This design was run with modified .lib files in place of the original ASAP7 PDK's. Gate delays, capacitances and power were changed (see the excerpt below), so these are not the results of the original ASAP7. The PDK's .lef, .gds and wire RC files are unchanged.

### src/rtl/reg_shift_sequencer_pkg.sv
// Shared encodings for the register-file shift sequencer.
package reg_shift_pkg;

    // Shift operation selected by the op input
    typedef enum logic [1:0] {
        OP_LSL = 2'b00,
        OP_LSR = 2'b01,
        OP_ASR = 2'b10,
        OP_ROR = 2'b11
    } op_t;

    // Sequencer states
    typedef enum logic [2:0] {
        S_IDLE  = 3'd0,
        S_READ  = 3'd1,
        S_SHIFT = 3'd2,
        S_WRITE = 3'd3,
        S_DONE  = 3'd4
    } state_t;

endpackage

### src/rtl/reg_shift_sequencer_shift_step.sv
// Combinational single-bit shift/rotate of a WIDTH-bit word.
module shift_step
    import reg_shift_pkg::*;
#(
    parameter int unsigned WIDTH = 32
) (
    input  op_t              op,
    input  logic [WIDTH-1:0] din,
    output logic [WIDTH-1:0] dout
);

    // One-position shift selected by op
    always_comb begin
        dout = din;
        case (op)
            OP_LSL:  dout = {din[WIDTH-2:0], 1'b0};
            OP_LSR:  dout = {1'b0, din[WIDTH-1:1]};
            OP_ASR:  dout = {din[WIDTH-1], din[WIDTH-1:1]};
            OP_ROR:  dout = {din[0], din[WIDTH-1:1]};
            default: dout = din;
        endcase
    end

endmodule

### src/rtl/reg_shift_sequencer.sv
// Read-modify-write sequencer: reads one register, shifts it one bit per
// cycle, and writes the result back through the register-file write port.
module reg_shift_sequencer
    import reg_shift_pkg::*;
#(
    parameter int unsigned WIDTH = 32,
    parameter int unsigned AW    = 3,
    parameter int unsigned SHW   = 5
) (
    input  logic             clk,
    input  logic             reset_n,
    input  logic             start,
    input  logic [1:0]       op,
    input  logic [AW-1:0]    src_addr,
    input  logic [AW-1:0]    dst_addr,
    input  logic [SHW-1:0]   amount,
    output logic [AW-1:0]    rf_rAddr,
    input  logic [WIDTH-1:0] rf_rData,
    output logic [AW-1:0]    rf_wAddr,
    output logic [WIDTH-1:0] rf_wData,
    output logic             rf_we,
    output logic             busy,
    output logic             done,
    output logic [WIDTH-1:0] result
);

    state_t           state;
    op_t              op_q;
    logic [AW-1:0]    dst_q;
    logic [SHW-1:0]   amt_q;
    logic [SHW-1:0]   cnt;
    logic [WIDTH-1:0] shreg;
    logic [WIDTH-1:0] step_out;

    shift_step #(
        .WIDTH(WIDTH)
    ) u_step (
        .op   (op_q),
        .din  (shreg),
        .dout (step_out)
    );

    // FSM with latched request fields; rf_rAddr doubles as the latched source
    // address, and rf_we/busy/done are registered alongside the state so they
    // depend on state only.
    always_ff @(posedge clk or negedge reset_n) begin
        if (!reset_n) begin
            state    <= S_IDLE;
            op_q     <= OP_LSL;
            dst_q    <= '0;
            amt_q    <= '0;
            cnt      <= '0;
            shreg    <= '0;
            rf_rAddr <= '0;
            rf_wAddr <= '0;
            rf_wData <= '0;
            rf_we    <= 1'b0;
            busy     <= 1'b0;
            done     <= 1'b0;
            result   <= '0;
        end else begin
            case (state)
                S_IDLE: begin
                    if (start) begin
                        op_q     <= op_t'(op);
                        rf_rAddr <= src_addr;
                        dst_q    <= dst_addr;
                        amt_q    <= amount;
                        busy     <= 1'b1;
                        state    <= S_READ;
                    end
                end
                S_READ: begin
                    shreg <= rf_rData;
                    cnt   <= amt_q;
                    if (amt_q == '0) begin
                        rf_we    <= 1'b1;
                        rf_wAddr <= dst_q;
                        rf_wData <= rf_rData;
                        state    <= S_WRITE;
                    end else begin
                        state <= S_SHIFT;
                    end
                end
                S_SHIFT: begin
                    shreg <= step_out;
                    cnt   <= cnt - SHW'(1);
                    // Write data is taken from the final step directly so the
                    // write lands in the cycle right after the last shift.
                    if (cnt == SHW'(1)) begin
                        rf_we    <= 1'b1;
                        rf_wAddr <= dst_q;
                        rf_wData <= step_out;
                        state    <= S_WRITE;
                    end
                end
                S_WRITE: begin
                    rf_we  <= 1'b0;
                    result <= rf_wData;
                    done   <= 1'b1;
                    state  <= S_DONE;
                end
                S_DONE: begin
                    done  <= 1'b0;
                    busy  <= 1'b0;
                    state <= S_IDLE;
                end
                default: begin
                    rf_we <= 1'b0;
                    busy  <= 1'b0;
                    done  <= 1'b0;
                    state <= S_IDLE;
                end
            endcase
        end
    end

endmodule
### config.mk
export PLATFORM = asap7
export DESIGN_NAME = reg_shift_sequencer
export DESIGN_NICKNAME = d
export VERILOG_FILES = /design/src/rtl/reg_shift_sequencer_pkg.sv /design/src/rtl/reg_shift_sequencer_shift_step.sv /design/src/rtl/reg_shift_sequencer.sv
export SDC_FILE = /design/constraint.sdc
export NUM_CORES = 1
export LEC_CHECK = 0
export BUFFER_PORTS_ARGS = -buffer_cell BUFx2_ASAP7_75t_R
export CAP_MARGIN = 30
export CORE_MARGIN = 1
export CORE_UTILIZATION = 58
export CORNER = WC
export CTS_CLUSTER_SIZE = 28
export DETAILED_ROUTE_END_ITERATION = 10
export GPL_TIMING_DRIVEN = 0
export PLACE_DENSITY = 0.92
export SLEW_MARGIN = 20
export SYNTH_ARGS = -nofsm -noshare
export SYNTH_HDL_FRONTEND = slang
export SYNTH_HIERARCHICAL = 1
export SYNTH_MINIMUM_KEEP_SIZE = 0
export SYNTH_SLANG_ARGS = --single-unit
export WC_NLDM_LIB_FILES = /design/modified/asap7sc7p5t_AO_RVT_SS_nldm_211120.lib /design/modified/asap7sc7p5t_INVBUF_RVT_SS_nldm_220122.lib /design/modified/asap7sc7p5t_OA_RVT_SS_nldm_211120.lib /design/modified/asap7sc7p5t_SIMPLE_RVT_SS_nldm_211120.lib /design/modified/asap7sc7p5t_SEQ_RVT_SS_nldm_220123.lib
### constraint.sdc
# times in ps, capacitances in fF
create_clock -name clk -period 290 [get_ports clk]
set_input_delay 58 -clock clk [delete_from_list [all_inputs] [get_ports clk]]
set_output_delay 58 -clock clk [all_outputs]
set_load 10 [all_outputs]
### asap7_excerpts/config.mk
# From asap7/config.mk (excerpt)
# A value set with ?= is a default, which the design's own settings replace.
export DONT_USE_CELLS          = *x1p*_ASAP7* *xp*_ASAP7*
export DONT_USE_CELLS          += SDF* ICG*
export IO_PLACER_H             ?= M4
export IO_PLACER_V             ?= M5
export MIN_ROUTING_LAYER       ?= M2
export MIN_CLK_ROUTING_LAYER   ?= M4
export MAX_ROUTING_LAYER       ?= M7
### asap7_excerpts/tech.lef
# From asap7/lef/asap7_tech_1x_201209.lef (excerpt)
LAYER M1
  TYPE ROUTING ;
  DIRECTION VERTICAL ;
  PITCH 0.036 ;
  WIDTH 0.018 ;
END M1
LAYER M2
  TYPE ROUTING ;
  DIRECTION HORIZONTAL ;
  WIDTH 0.018 ;
  PITCH 0.045 0.036 ;
END M2
LAYER M3
  TYPE ROUTING ;
  DIRECTION VERTICAL ;
  PITCH 0.036 ;
  WIDTH 0.018 ;
END M3
LAYER M4
  TYPE ROUTING ;
  DIRECTION HORIZONTAL ;
  PITCH 0.048 ;
  WIDTH 0.024 ;
END M4
LAYER M5
  TYPE ROUTING ;
  DIRECTION VERTICAL ;
  PITCH 0.048 ;
  WIDTH 0.024 ;
END M5
LAYER M6
  TYPE ROUTING ;
  DIRECTION HORIZONTAL ;
  PITCH 0.064 ;
  WIDTH 0.032 ;
END M6
LAYER M7
  TYPE ROUTING ;
  DIRECTION VERTICAL ;
  PITCH 0.064 ;
  WIDTH 0.032 ;
  TYPE ROUTING ;
  DIRECTION VERTICAL ;
END M7
# From asap7/lef/asap7sc7p5t_28_R_1x_220121a.lef (excerpt)
SITE asap7sc7p5t
  CLASS CORE ;
  SIZE 0.054 BY 0.270 ;
END asap7sc7p5t
### asap7_excerpts/setRC.tcl
# From asap7/setRC.tcl (excerpt)
# Resistance in kohm and capacitance in fF, per um of wire. Final timing uses extracted values instead.
set_layer_rc -layer M2 -resistance 4.62311E-02 -capacitance 1.84542E-01
set_layer_rc -layer M3 -resistance 3.63251E-02 -capacitance 1.53955E-01
set_layer_rc -layer M4 -resistance 2.03083E-02 -capacitance 1.89434E-01
set_layer_rc -layer M5 -resistance 1.93005E-02 -capacitance 1.71593E-01
set_layer_rc -layer M6 -resistance 1.18619E-02 -capacitance 1.76146E-01
set_layer_rc -layer M7 -resistance 1.25311E-02 -capacitance 1.47030E-01
set_wire_rc -signal -resistance 3.23151E-02 -capacitance 1.73323E-01
set_wire_rc -clock -resistance 5.13971E-02 -capacitance 1.44549E-01
### asap7_excerpts/modified/cells.lib
/* modified .lib (not the original values) */
/* An excerpt, not the whole library; the values are the modified ones that the flow read. Cells:
   for some kinds of gate, the type with the most instances after synthesis (run 1). It also covers
   part of the worst setup path after synthesis (run 1). Delay tables are given for some arcs of
   that path, cut to the rows and columns near its slews and loads. Further tables are examples,
   with their first few index points only. All files have the units and conditions of the first.
   Other cells, attributes and tables are omitted. */
/* /design/modified/asap7sc7p5t_AO_RVT_SS_nldm_211120.lib (modified) */
library (asap7sc7p5t_AO_RVT_SS_nldm_211120) {
  delay_model : table_lookup;
  capacitive_load_unit (1,ff);
  leakage_power_unit : "1pW";
  time_unit : "1ps";
  voltage_unit : "1V";
  input_threshold_pct_fall : 50;
  input_threshold_pct_rise : 50;
  nom_voltage : 0.63;
  output_threshold_pct_fall : 50;
  output_threshold_pct_rise : 50;
  slew_lower_threshold_pct_fall : 10;
  slew_lower_threshold_pct_rise : 10;
  slew_upper_threshold_pct_fall : 90;
  slew_upper_threshold_pct_rise : 90;
  lu_table_template (delay_template_7x7_x1) {
    variable_1 : input_net_transition;
    variable_2 : total_output_net_capacitance;
  }
  cell (AO21x1_ASAP7_75t_R) {
    area : 0.08748;
    leakage_power () {
      value : 3334.74;
    }
    pin (Y) {
      direction : output;
      function : "(A1 * A2) + (B)";
      timing () {
        related_pin : "A1";
        timing_sense : positive_unate;
        timing_type : combinational;
        cell_rise (delay_template_7x7_x1) {
          index_1 ("5, 10, 20");
          index_2 ("0.72, 1.44");
          values ( \
            "22.568, 27.3703", \
            "23.7228, 28.528", \
            "25.9565, 30.7303" \
          );
        }
      }
    }
    pin (A1) {
      direction : input;
      capacitance : 0.401315;
      rise_capacitance : 0.401315;
      fall_capacitance : 0.395507;
    }
    pin (A2) {
      direction : input;
      capacitance : 0.412037;
      rise_capacitance : 0.411851;
      fall_capacitance : 0.412037;
    }
    pin (B) {
      direction : input;
      capacitance : 0.41273;
      rise_capacitance : 0.409766;
      fall_capacitance : 0.41273;
    }
  }
}
/* /design/modified/asap7sc7p5t_INVBUF_RVT_SS_nldm_220122.lib (modified) */
library (asap7sc7p5t_INVBUF_RVT_SS_nldm_211120) {
  lu_table_template (delay_template_7x7_x1) {
    variable_1 : input_net_transition;
    variable_2 : total_output_net_capacitance;
  }
  power_lut_template (power_template_7x7_x1) {
    variable_1 : input_transition_time;
    variable_2 : total_output_net_capacitance;
  }
  cell (BUFx2_ASAP7_75t_R) {
    area : 0.0729;
    leakage_power () {
      value : 3771.8;
    }
    pin (Y) {
      direction : output;
      function : "A";
      internal_power () {
        related_pin : "A";
        rise_power (power_template_7x7_x1) {
          index_1 ("5, 10, 20");
          index_2 ("1.44, 2.88");
          values ( \
            "0.212248, 0.221915", \
            "0.209314, 0.218657", \
            "0.202858, 0.210775" \
          );
        }
      }
    }
    pin (A) {
      direction : input;
      capacitance : 0.59767;
      rise_capacitance : 0.59767;
      fall_capacitance : 0.597522;
    }
  }
  cell (BUFx6f_ASAP7_75t_R) {
    area : 0.1458;
    pin (Y) {
      direction : output;
      function : "A";
      timing () {
        related_pin : "A";
        timing_sense : positive_unate;
        timing_type : combinational;
        cell_fall (delay_template_7x7_x1) {
          index_1 ("40, 80");
          index_2 ("11.52, 23.04");
          values ( \
            "23.6975, 28.976", \
            "29.3808, 34.781" \
          );
        }
      }
    }
    pin (A) {
      direction : input;
      capacitance : 1.3207;
      rise_capacitance : 1.3207;
      fall_capacitance : 1.31926;
    }
  }
  cell (INVx1_ASAP7_75t_R) {
    area : 0.04374;
    leakage_power () {
      value : 940.52;
    }
    pin (Y) {
      direction : output;
      function : "!A";
      timing () {
        related_pin : "A";
        timing_sense : negative_unate;
        timing_type : combinational;
        cell_rise (delay_template_7x7_x1) {
          index_1 ("5, 10");
          index_2 ("0.72, 1.44");
          values ( \
            "5.36546, 7.89658", \
            "6.32097, 8.86955" \
          );
        }
      }
    }
    pin (A) {
      direction : input;
      capacitance : 0.561403;
      rise_capacitance : 0.561403;
      fall_capacitance : 0.560769;
    }
  }
}
/* /design/modified/asap7sc7p5t_OA_RVT_SS_nldm_211120.lib (modified) */
library (asap7sc7p5t_OA_RVT_SS_nldm_211120) {
  lu_table_template (delay_template_7x7_x1) {
    variable_1 : input_net_transition;
    variable_2 : total_output_net_capacitance;
  }
  power_lut_template (power_template_7x7_x1) {
    variable_1 : input_transition_time;
    variable_2 : total_output_net_capacitance;
  }
  cell (OA21x2_ASAP7_75t_R) {
    area : 0.10206;
    leakage_power () {
      value : 3793.43;
    }
    pin (Y) {
      direction : output;
      function : "(A1 * B) + (A2 * B)";
      internal_power () {
        related_pin : "B";
        when : "(!A1 * A2)";
        rise_power (power_template_7x7_x1) {
          index_1 ("5, 10");
          index_2 ("1.44, 2.88");
          values ( \
            "0.245024, 0.255788", \
            "0.241596, 0.25198" \
          );
        }
      }
    }
    pin (A1) {
      direction : input;
      capacitance : 0.605346;
      rise_capacitance : 0.599831;
      fall_capacitance : 0.605346;
    }
    pin (A2) {
      direction : input;
      capacitance : 0.64065;
      rise_capacitance : 0.64065;
      fall_capacitance : 0.639731;
    }
    pin (B) {
      direction : input;
      capacitance : 0.627297;
      rise_capacitance : 0.627297;
      fall_capacitance : 0.620145;
    }
  }
  cell (OAI21x1_ASAP7_75t_R) {
    area : 0.11664;
    pin (Y) {
      direction : output;
      function : "(!A1 * !A2) + (!B)";
      timing () {
        related_pin : "A1";
        timing_sense : negative_unate;
        timing_type : combinational;
        cell_rise (delay_template_7x7_x1) {
          index_1 ("5, 10, 20, 40");
          index_2 ("0.72, 1.44, 2.88");
          values ( \
            "11.183, 14.6433, 21.4579", \
            "12.2269, 15.6709, 22.5344", \
            "14.4658, 17.9184, 24.7945", \
            "18.4199, 22.5178, 29.3198" \
          );
        }
      }
    }
    pin (A1) {
      direction : input;
      capacitance : 1.21332;
      rise_capacitance : 1.21332;
      fall_capacitance : 1.20181;
    }
    pin (A2) {
      direction : input;
      capacitance : 1.03175;
      rise_capacitance : 1.03175;
      fall_capacitance : 1.02955;
    }
    pin (B) {
      direction : input;
      capacitance : 1.37772;
      rise_capacitance : 1.37664;
      fall_capacitance : 1.37772;
    }
  }
}
/* /design/modified/asap7sc7p5t_SIMPLE_RVT_SS_nldm_211120.lib (modified) */
library (asap7sc7p5t_SIMPLE_RVT_SS_nldm_211120) {
  lu_table_template (delay_template_7x7_x1) {
    variable_1 : input_net_transition;
    variable_2 : total_output_net_capacitance;
  }
  cell (AND3x1_ASAP7_75t_R) {
    area : 0.08748;
    leakage_power () {
      value : 3317.16;
    }
    pin (Y) {
      direction : output;
      function : "(A * B * C)";
    }
    pin (A) {
      direction : input;
      capacitance : 0.625482;
      rise_capacitance : 0.623632;
      fall_capacitance : 0.625482;
    }
    pin (B) {
      direction : input;
      capacitance : 0.582692;
      rise_capacitance : 0.582692;
      fall_capacitance : 0.572262;
    }
    pin (C) {
      direction : input;
      capacitance : 0.581791;
      rise_capacitance : 0.581791;
      fall_capacitance : 0.569346;
    }
  }
  cell (AND4x2_ASAP7_75t_R) {
    area : 0.11664;
    pin (Y) {
      direction : output;
      function : "(A * B * C * D)";
      timing () {
        related_pin : "B";
        timing_sense : positive_unate;
        timing_type : combinational;
        cell_rise (delay_template_7x7_x1) {
          index_1 ("20, 40");
          index_2 ("1.44, 2.88, 5.76");
          values ( \
            "37.4998, 42.676, 51.1136", \
            "40.7445, 46.0257, 54.417" \
          );
        }
      }
    }
    pin (A) {
      direction : input;
      capacitance : 0.629187;
      rise_capacitance : 0.62872;
      fall_capacitance : 0.629187;
    }
    pin (B) {
      direction : input;
      capacitance : 0.581565;
      rise_capacitance : 0.581565;
      fall_capacitance : 0.570694;
    }
    pin (C) {
      direction : input;
      capacitance : 0.577428;
      rise_capacitance : 0.577428;
      fall_capacitance : 0.565523;
    }
    pin (D) {
      direction : input;
      capacitance : 0.597575;
      rise_capacitance : 0.597575;
      fall_capacitance : 0.584317;
    }
  }
  cell (AND5x2_ASAP7_75t_R) {
    area : 0.2916;
    pin (Y) {
      direction : output;
      function : "(A * B * C * D * E)";
      timing () {
        related_pin : "E";
        timing_sense : positive_unate;
        timing_type : combinational;
        cell_rise (delay_template_7x7_x1) {
          index_1 ("20, 40");
          index_2 ("5.76, 11.52");
          values ( \
            "54.1288, 68.6209", \
            "56.8646, 71.3188" \
          );
        }
      }
    }
    pin (A) {
      direction : input;
      capacitance : 1.06113;
      rise_capacitance : 1.05818;
      fall_capacitance : 1.06113;
    }
    pin (B) {
      direction : input;
      capacitance : 1.00902;
      rise_capacitance : 1.00902;
      fall_capacitance : 0.973819;
    }
    pin (C) {
      direction : input;
      capacitance : 1.04004;
      rise_capacitance : 1.04004;
      fall_capacitance : 1.00412;
    }
    pin (D) {
      direction : input;
      capacitance : 1.00546;
      rise_capacitance : 1.00546;
      fall_capacitance : 0.961202;
    }
    pin (E) {
      direction : input;
      capacitance : 0.9896;
      rise_capacitance : 0.9896;
      fall_capacitance : 0.946422;
    }
  }
  cell (NAND2x1_ASAP7_75t_R) {
    area : 0.08748;
    leakage_power () {
      value : 2050;
    }
    pin (Y) {
      direction : output;
      function : "(!A) + (!B)";
      timing () {
        related_pin : "A";
        timing_sense : negative_unate;
        timing_type : combinational;
        cell_rise (delay_template_7x7_x1) {
          index_1 ("5, 10");
          index_2 ("0.72, 1.44");
          values ( \
            "12.5298, 16.5029", \
            "13.9062, 17.9133" \
          );
        }
      }
    }
    pin (A) {
      direction : input;
      capacitance : 0.767666;
      rise_capacitance : 0.767666;
      fall_capacitance : 0.740709;
    }
    pin (B) {
      direction : input;
      capacitance : 0.767289;
      rise_capacitance : 0.767212;
      fall_capacitance : 0.767289;
    }
  }
  cell (NOR2x1_ASAP7_75t_R) {
    area : 0.08748;
    leakage_power () {
      value : 2596.86;
    }
    pin (Y) {
      direction : output;
      function : "(!A * !B)";
    }
    pin (A) {
      direction : input;
      capacitance : 1.04363;
      rise_capacitance : 1.01353;
      fall_capacitance : 1.04363;
    }
    pin (B) {
      direction : input;
      capacitance : 1.06078;
      rise_capacitance : 1.06078;
      fall_capacitance : 1.05886;
    }
  }
  cell (NOR2x2_ASAP7_75t_R) {
    area : 0.1458;
    pin (Y) {
      direction : output;
      function : "(!A * !B)";
      timing () {
        related_pin : "B";
        timing_sense : negative_unate;
        timing_type : combinational;
        cell_fall (delay_template_7x7_x1) {
          index_1 ("20, 40, 80");
          index_2 ("2.88, 5.76, 11.52, 23.04");
          values ( \
            "18.0646, 24.6972, 37.8902, 63.8393", \
            "24.1712, 31.7123, 44.812, 70.9517", \
            "32.8874, 43.3037, 59.0225, 85.1647" \
          );
        }
      }
    }
    pin (A) {
      direction : input;
      capacitance : 2.00924;
      rise_capacitance : 1.95198;
      fall_capacitance : 2.00924;
    }
    pin (B) {
      direction : input;
      capacitance : 2.13921;
      rise_capacitance : 2.13921;
      fall_capacitance : 2.13642;
    }
  }
  cell (OR3x1_ASAP7_75t_R) {
    area : 0.08748;
    leakage_power () {
      value : 1586.3;
    }
    pin (Y) {
      direction : output;
      function : "(A) + (B) + (C)";
      timing () {
        related_pin : "A";
        timing_sense : positive_unate;
        timing_type : combinational;
        cell_rise (delay_template_7x7_x1) {
          index_1 ("5, 10");
          index_2 ("0.72, 1.44");
          values ( \
            "16.3632, 20.5085", \
            "17.8466, 22.0124" \
          );
        }
      }
    }
    pin (A) {
      direction : input;
      capacitance : 0.516228;
      rise_capacitance : 0.516228;
      fall_capacitance : 0.515533;
    }
    pin (B) {
      direction : input;
      capacitance : 0.480249;
      rise_capacitance : 0.47405;
      fall_capacitance : 0.480249;
    }
    pin (C) {
      direction : input;
      capacitance : 0.480739;
      rise_capacitance : 0.472341;
      fall_capacitance : 0.480739;
    }
  }
  cell (TIEHIx1_ASAP7_75t_R) {
    area : 0.04374;
    leakage_power () {
      value : 2.1329;
    }
    pin (H) {
      direction : output;
      function : "1";
    }
  }
}
/* /design/modified/asap7sc7p5t_SEQ_RVT_SS_nldm_220123.lib (modified) */
library (asap7sc7p5t_SEQ_RVT_SS_nldm_220123) {
  lu_table_template (delay_template_7x7) {
    variable_1 : input_net_transition;
    variable_2 : total_output_net_capacitance;
  }
  power_lut_template (passive_power_template_7x1) {
    variable_1 : input_transition_time;
  }
  cell (DFFASRHQNx1_ASAP7_75t_R) {
    area : 0.37908;
    leakage_power () {
      value : 5365.88;
    }
    pin (QN) {
      direction : output;
      function : "IQN";
      timing () {
        related_pin : "CLK";
        timing_sense : non_unate;
        timing_type : rising_edge;
        cell_rise (delay_template_7x7) {
          index_1 ("5, 10, 20");
          index_2 ("1.44, 2.88, 5.76");
          values ( \
            "44.2772, 51.4229, 63.2497", \
            "45.2613, 52.4049, 64.2312", \
            "47.2361, 54.3807, 66.2071" \
          );
        }
      }
    }
    pin (CLK) {
      direction : input;
      capacitance : 0.338506;
      rise_capacitance : 0.338506;
      fall_capacitance : 0.338049;
      internal_power () {
        when : "(!D * !RESETN * !SETN * !QN)";
        rise_power (passive_power_template_7x1) {
          index_1 ("5, 10, 20");
          values ( \
            "0.241986, 0.240193, 0.237355" \
          );
        }
      }
    }
    pin (D) {
      direction : input;
      capacitance : 0.411693;
      rise_capacitance : 0.411693;
      fall_capacitance : 0.406921;
    }
    pin (RESETN) {
      direction : input;
      capacitance : 0.54914;
      rise_capacitance : 0.54914;
      fall_capacitance : 0.546831;
    }
    pin (SETN) {
      direction : input;
      capacitance : 0.8006;
      rise_capacitance : 0.8006;
      fall_capacitance : 0.800202;
    }
    ff (IQN,IQNN) {
      clear : "!SETN";
      clocked_on : "CLK";
      next_state : "!D";
      preset : "!RESETN";
    }
  }
}
# results with the modified .lib
---- The excerpt's cells in the synthesized netlist (run 1) ----
cells by type
  library cell      number  total area (µm²)
  DFFASRHQNx1       123     46.627
  INVx1             118     5.161
  BUFx2             73      5.322
  OA21x2            69      7.042
  AO21x1            51      4.461
  AND3x1            40      3.499
  NAND2x1           38      3.324
  OAI21x1           34      3.966
  OR3x1             34      2.974
  NOR2x1            13      1.137
  BUFx6f            6       0.875
  NOR2x2            2       0.292
  AND5x2            1       0.292
  AND4x2            1       0.117
  TIEHIx1           1       0.044
  other types (14)  179     19.566
  total             783     104.699

---- Cell delays on the worst setup path before layout (run 1) ----
OpenSTA, ideal clock, no wires.
launch
  kind .................................... register -> register
  launch clock arrival .................... 0.0 ps
arcs
  library cell  arc        transitions   slew at the input (ps)  load (fF)  cell delay (ps)
  DFFASRHQNx1   CLK to QN  rise to rise  0.0                     2.49       48.5
  AND4x2        B to Y     rise to rise  30.0                    2.82       44.1
  AND5x2        E to Y     rise to rise  25.5                    7.21       58.5
  NOR2x2        B to Y     rise to fall  45.5                    8.43       39.5
  BUFx6f        A to Y     fall to fall  47.4                    12.02      25.0
  OAI21x1       A1 to Y    fall to rise  14.8                    0.41       11.8
at the end point
  arrival ................................. 227.5 ps
  required time ........................... 271.8 ps
  slack ................................... 44.3 ps

# results with the modified .lib
==> results of run 1 <==
## layout by cell type, fill, tap and decap left out, drive strengths merged, types with 15 or more instances in the layout
master     instances
AOI21             35
OAI21             34
INV              126
OR3               34
DFFASRHQN        123
AND3              40
TIEHI            123
BUF              256
AO21              51
AND4              34
NAND2             38
AND2              35
AO221             33
OA21              69
NOR2              15
## sequential cells by signal, summed over array words and instances (netlist names)
register and cells:
done 1, result 32, shreg 32, dst_q 3, amt_q 5, cnt 5, rf_rAddr 3, rf_wData 32
rf_wAddr 3, busy 1, op_q 2, rf_we 1, state 3
## layer usage
metal  routed length (um)  share of wire
M2                    752           0.33
M3                   1120           0.49
M4                    328           0.14
M5                     85          0.037
M6                      1        0.00044
M7                      0              0
## final timing paths
path | slack (ps) | endpoint | depth (start not counted) | start
setup / recovery | 14 | rf_wData[8] | 5 | cnt[1]
hold / removal | 8 | shreg[12] | 1 | reset_n
setup reg to reg | 14 | rf_wData[8] | 5 | cnt[1]
hold reg to reg | 46 | rf_wAddr[0] | 1 | rf_wAddr[0]
max in group asynchronous | 193 | result[25] | 3 | reset_n
min in group clk | 24 | rf_wData[7] | 3 | rf_rData[7]
## final cells by class
class	count	area [um2]
fillers	863	49.8
flip-flops and latches	123	46.6
multi-input cells	430	43.9
repair buffers	122	9.40
plain buffers	111	9.00
tie cells	123	5.38
inverters	118	5.16
clock buffers	23	4.48
well taps	98	2.86
clock inverters	8	0.510
## synth_stat cells (all sizes together)
library cell,instances
AND2,35
AND3,40
AND4,34
AND5,2
AO21,51
AO22,1
AO221,33
AO222,1
AOI21,35
AOI211,1
BUF,111
DFFASRHQN,123
INV,118
NAND2,38
NOR2,15
OA21,69
OA211,2
OA22,1
OA222,1
OAI21,34
OR2,1
OR3,34
OR4,2
TIEHI,1
## cell families (layout without fill, tap and decap cells)
| logic type | Yosys count | in the layout | share of synthesized area |
|---|---|---|---|
| AOI/OAI and AO/OA | 229 | 229 | 0.243 |
| buffers and inverters | 229 | 382 | 0.135 |
| DFF | 123 | 123 | 0.445 |
| other | 1 | 123 | 0.000418 |
| and+or+nand+nor | 201 | 201 | 0.176 |
## power groups by stage
stage	Clock, mW	Sequential [mW]	Combinational (mW)
detailed placement	0	0.938	2.62
finish	0.539	0.937	2.64
global placement	0	0.935	2.59
CTS	0.539	0.935	2.62
floorplan	0	0.916	2.26
global route	0.554	0.947	2.71
## through the flow
stage	hold slack (ps)	instance area, um2	power (mW)
final	8.12	127	4.11
after global routing	9.59	127	4.21
after CTS	10.4	127	4.10
after detailed placement	46.7	122	3.55
after global placement	46.1	122	3.53
after floorplan	43.0	110	3.17
## worst register-to-register path: cells and delay by family (launching register included)
family	cells	stage delay [ps]
and+or+nand+nor	3	158
DFF	1	53
buffers and inverters	1	27
AOI/OAI and AO/OA	1	17
==> out/qor.log, run 1 <==
qor: logic_synthesis.post_synthesis_area_per_instance 0.134 um2
qor: global_route.vias_in_the_first_global_route 7168
qor: pwr.ir_worst_vdd 9.14 mV
qor: routing.detail_route.wirelength 2280 um
qor: global_route.grt_busiest_layer M2
qor: global_route.maximum_number_of_pins_on_one_net_before_global_route_repair 47
qor: pwr.internal_power 2.64 mW
qor: clock_tree.cts_repair_resize_count 0
qor: routing.dr.first_iter.drc_count 243
qor: global_route.grt_first_pass_wirelength 3610 um
qor: clock_tree.htree_num_levels 4
qor: setup_path.critical_path_fanouts_max 10
qor: pwr.part_of_the_total_power_dissipated_in_sequential_elements 0.228
qor: sta.finalCritPeriodShare 0.951
qor: pwr.power.leakage 2150 nW
qor: clock_tree.cts.sink_count 123
qor: clock_tree.cts_setup_buffers 0
qor: setup_path.critical_path.startpoint_type flop
qor: setup_path.worst_path_dominant_cell_family simple AND/OR/NAND/NOR gates
qor: routing.drt-pass1-iter-count 4
qor: clock_tree.post_cts_hold_buffer_count 0
qor: sta.final_hold_viol_count 0
qor: sta.setup_ws 14.3 ps
qor: routing.drc 0
qor: sta.report.final.slew_viol_count 0
qor: setup_path.cells_along_the_critical_path AND4x2 -> AND5x2 -> NOR2x2 -> BUFx6f -> OAI21x1
qor: pwr.share_of_total_power_consumed_by_net_switching 0.358
qor: clock_tree.clkTransAtPathRegs 10 ps
qor: global_route.grt.m3_usage 0.227
qor: pwr.p_per_area 32300 mW/mm2
qor: setup_path.path_class flop to flop
qor: cells_and_area.final_nets 1094
qor: clock_tree.cts_inserted_buffers 17
qor: pwr.p_comb_frac 0.641
qor: logic_synthesis.ys.warnings.count 33
qor: clock_tree.cts_max_path_buffers 2
qor: worst_hold_path.min_path_type input port to async pin
qor: sta.max_slew_margin_vs_limit 0.693
qor: sta.fin_crit 276 ps
qor: cells_and_area.final_standard_cell_count_with_taps_included_and_fillers_excluded 1156
qor: cells_and_area.area_delta_synth_final 21.6%
qor: logic_synthesis.ys_types 29
qor: logic_synthesis.synth_top_cell_area_share 0.445
qor: logic_synthesis.synthCells 783
qor: global_route.m4_usage 0.0321
qor: routing.num_vias 8175
qor: logic_synthesis.yosys_reg_bits 123
qor: place.detailedPlacementHpwl 1740 um
qor: clock_tree.cts_tree built
qor: floorplan.die_h 15.4 um
qor: routing.post_dr_vias_cell 7.07
qor: cells_and_area.final_core_utilization 0.719
qor: status.status finished clean
qor: place.count_of_buffers_inserted_at_the_top_level_ports 120
qor: floorplan.placeableCoreArea 177 um2
qor: floorplan.floorplan.initialDensity 0.591
qor: logic_synthesis.mappedNetlistArea 105 um2
qor: setup_path.cp_data_required_time 333 ps
qor: pwr.clk_network_pwr_share 0.131
qor: sta.fin_worst_skew 4.59 ps
qor: sta.timing.final.setup_violations 0
qor: sta.unrepaired_setup_endpoints_after_global_routing false
qor: floorplan.fp.dieW 15.4 um
qor: clock_tree.ctsRootBufferMaster BUFx4_ASAP7_75t_R
qor: logic_synthesis.dominant_cells_by_area_after_synthesis DFFASRHQNx1_ASAP7_75t_R, OA21x2_ASAP7_75t_R, BUFx2_ASAP7_75t_R
qor: global_route.global_route.overflow_total 0
qor: global_route.global_routing_usage_on_m2 0.275
qor: sta.timing.fmax 3630 MHz
qor: place.post-place-cells 1125
qor: floorplan.fp-row-count 49
qor: setup_path.critical_path.n_buffers_inverters 1
qor: floorplan.die_footprint 238 um2
qor: setup_path.worst-endpoint-arrival 318 ps
qor: setup_path.worst_path_largest_cell_delay 63 ps
qor: logic_synthesis.yosysTopAreaCell DFFASRHQNx1_ASAP7_75t_R
qor: place.gp_congestion 0.594
qor: place.preCtsSetupSlack 14.1 ps
qor: clock_tree.clock_latency 64 ps
qor: floorplan.io-pin-count 121
qor: logic_synthesis.ys_seq_area_frac 0.445
qor: routing.wl_per_cell 1.97 um
qor: sta.tns 0 ps
qor: cells_and_area.post_route_cells_drive_above_1_share 0.357
qor: cells_and_area.antenna_cells_inserted 0
qor: pwr.p_sw 1.47 mW
qor: routing.antenna_left 0
qor: setup_path.worst_path_max_delay_cell AND5x2_ASAP7_75t_R
qor: run.drv_cap 0
qor: sta.timing_worst_slew_pin_value 98.2 ps
qor: setup_path.worst_setup_path_end_kind flop
qor: global_route.grt_total_usage 0.116
Note: power is estimated with default switching activity, not from simulation.
==> run 2: changes to the inputs <==
- CELL_PAD_IN_SITES_DETAIL_PLACEMENT: unset -> 0
- CELL_PAD_IN_SITES_GLOBAL_PLACEMENT: unset -> 1
- CORE_UTILIZATION: 58 -> 46
# results with the modified .lib
==> run 2 against run 1 <==
Compared with the run above:
- via count is 2.8% lower
- critical endpoint is now rf_wData[11]
- non-clock buffer count stayed put
- worst hold slack worse by 4.1 ps
- global-route usage is 1.5 points lower
- clock power is 3% lower
- critical path type unchanged
- sequential power hardly changed
==> out/qor.log, run 2 (synthesized netlist as in run 1, its figures left out) <==
qor: status.status finished clean
qor: cells_and_area.layout.cells.most_common_list BUFx2_ASAP7_75t_R, DFFASRHQNx1_ASAP7_75t_R, TIEHIx1_ASAP7_75t_R, INVx1_ASAP7_75t_R, OA21x2_ASAP7_75t_R
qor: clock_tree.htree_num_levels 4 [unchanged]
qor: global_route.grt_busiest_layer M2
qor: clock_tree.ctsRootBufferMaster BUFx4_ASAP7_75t_R
qor: sta.fin_crit 278 ps [+2.22 ps]
qor: floorplan.floorplan.initialDensity 0.470 [-0.121]
qor: sta.final_hold_viol_count 0 [unchanged]
qor: floorplan.fp-row-count 55 [+12%]
qor: routing.drt-pass1-iter-count 4 [unchanged]
qor: clock_tree.cts.sink_count 123 [unchanged]
qor: setup_path.critical_path_fanouts_max 10 [unchanged]
qor: routing.wl_per_cell 2.03 um [+2.8%]
qor: cells_and_area.antenna_cells_inserted 0 [unchanged]
qor: floorplan.fp.dieW 17.1 um [+11%]
qor: routing.post_dr_vias_cell 6.80 [-3.9%]
qor: pwr.power.leakage 2140 nW [-0.44%]
qor: sta.timing.final.setup_violations 0 [unchanged]
qor: sta.max_slew_margin_vs_limit 0.744 [+0.0507]
qor: cells_and_area.final_core_utilization 0.572 [-0.146]
qor: place.count_of_buffers_inserted_at_the_top_level_ports 120 [unchanged]
qor: clock_tree.clock_latency 66 ps [+2 ps]
qor: clock_tree.cts_max_path_buffers 2 [unchanged]
qor: sta.timing_worst_slew_pin_value 82.0 ps [-16.2 ps]
qor: sta.fin_worst_skew 6.53 ps [+1.94 ps]
qor: routing.drc 0 [unchanged]
qor: sta.setup_ws 12.0 ps [-2.22 ps]
qor: pwr.p_per_area 32000 mW/mm2 [-0.76%]
qor: worst_hold_path.min_path_type input port to async pin
qor: global_route.maximum_number_of_pins_on_one_net_before_global_route_repair 52 [+11%]
qor: setup_path.critical_path.startpoint_type flop
qor: routing.antenna_left 0 [unchanged]
qor: run.drv_cap 0 [unchanged]
qor: setup_path.path_class flop to flop
qor: floorplan.die_h 17.1 um [+11%]
qor: global_route.vias_in_the_first_global_route 7292 [+1.7%]
qor: floorplan.placeableCoreArea 223 um2 [+26%]
qor: sta.tns 0 ps [unchanged]
qor: cells_and_area.post_route_cells_drive_above_1_share 0.358 [+0.000607]
qor: cells_and_area.most_common_cell_after_layout_fill_and_taps_aside BUFx2_ASAP7_75t_R
qor: pwr.ir_worst_vdd 9.53 mV [+4.3%]
qor: floorplan.io-pin-count 121 [unchanged]
qor: global_route.global_route.overflow_total 0 [unchanged]
qor: clock_tree.cts_tree built
qor: sta.report.final.slew_viol_count 0 [unchanged]
qor: global_route.grt_total_usage 0.101 [-0.0150]
qor: setup_path.worst-endpoint-arrival 321 ps [+3 ps]
qor: global_route.m4_usage 0.0288 [-0.00333]
qor: setup_path.cp_data_required_time 333 ps [about the same]
qor: global_route.global_routing_usage_on_m2 0.248 [-0.0268]
qor: place.detailedPlacementHpwl 1810 um [+4.2%]
qor: routing.num_vias 7944 [-2.8%]
qor: setup_path.worst_setup_path_end_kind flop
qor: cells_and_area.final_nets 1094 [unchanged]
qor: clock_tree.cts_inserted_buffers 17 [unchanged]
qor: routing.detail_route.wirelength 2370 um [+3.9%]
qor: sta.finalCritPeriodShare 0.958 [+0.00767]
qor: clock_tree.post_cts_hold_buffer_count 0 [unchanged]
qor: routing.dr.first_iter.drc_count 257 [+5.8%]
qor: global_route.grt.m3_usage 0.193 [-0.0346]
qor: global_route.grt_first_pass_wirelength 3720 um [+3.0%]
qor: floorplan.die_footprint 292 um2 [+23%]
qor: place.gp_congestion 0.566 [-4.7%]
qor: sta.timing.fmax 3600 MHz [-0.80%]
qor: cells_and_area.area_delta_synth_final 21.9%
qor: cells_and_area.largest_registers_ranked_by_flip_flop_count result (32), rf_wData (32), shreg (32)
qor: sta.unrepaired_setup_endpoints_after_global_routing false
qor: place.preCtsSetupSlack 10.1 ps [-3.92 ps]
qor: clock_tree.cts_setup_buffers 0 [unchanged]
qor: clock_tree.clkTransAtPathRegs 11 ps [about the same]
[run 2: cell types whose count changed in the layout (fill, tap and decap cells not counted), sizes merged]
cell	delta
BUF	-3
INV	+4
[run 2: power by group]
part	leakage [nW]	switching (mW)	internal, mW
combinational	1540	1.20	1.43
sequential	415	0.122	0.814
clock	184	0.156	0.367
[run 2: final cells by class]
| class | count | area, um2 |
|---|---|---|
| fill | 1287 | 95.3 |
| sequential | 123 | 46.6 |
| multi-input combinational | 430 | 43.9 |
| timing repair buffer | 122 | 9.40 |
| buffer | 111 | 9.00 |
| tie | 123 | 5.38 |
| inverter | 118 | 5.16 |
| clock buffer | 20 | 4.04 |
| tap | 110 | 3.21 |
| clock inverter | 12 | 0.860 |
[run 2: final timing paths]
kind	from	cells past startpoint	end	slack [ps]
setup reg to reg	cnt[2]	5	rf_wData[11]	12
hold / removal	reset_n	1	shreg[12]	4
setup / recovery	cnt[2]	5	rf_wData[11]	12
hold reg to reg	rf_wAddr[2]	1	rf_wAddr[2]	46
min in group clk	rf_rData[9]	3	rf_wData[9]	23
max in group asynchronous	reset_n	2	cnt[1]	218
[run 2: timing repair]
item | CTS | global route
endpoints found under the hold margin | 0 | 0
setup endpoints to repair | 0 | 27
resized for setup | 0 | 1
[run 2: critical path, cell delays in order, from the launching register on]
cell                     delay, ps
DFFASRHQNx1_ASAP7_75t_R         49
AND4x2_ASAP7_75t_R              47
AND5x2_ASAP7_75t_R              64
NOR2x2_ASAP7_75t_R              48
BUFx6f_ASAP7_75t_R              27
OAI21x1_ASAP7_75t_R             14
[run 2: metrics by stage]
step | cells | cell area [um2] | power (mW) | hold slack, ps
after floorplan | 905 | 110 | 3.17 | 43.0
after global placement | 1135 | 122 | 3.54 | 46.1
after detailed placement | 1137 | 123 | 3.56 | 46.1
final | 1169 | 128 | 4.09 | 3.98
after global routing | 1169 | 128 | 4.20 | 2.58
after CTS | 1169 | 128 | 4.09 | 4.24
[run 2: metal layers]
layer  vias up  share of wire  wire length [um]
M3         524           0.47              1110
M6           0              0                 0
M1        2991              -                 -
M2        4334           0.39               919
M4          95           0.11               258
M5           0          0.036                85
M7           -              0                 0
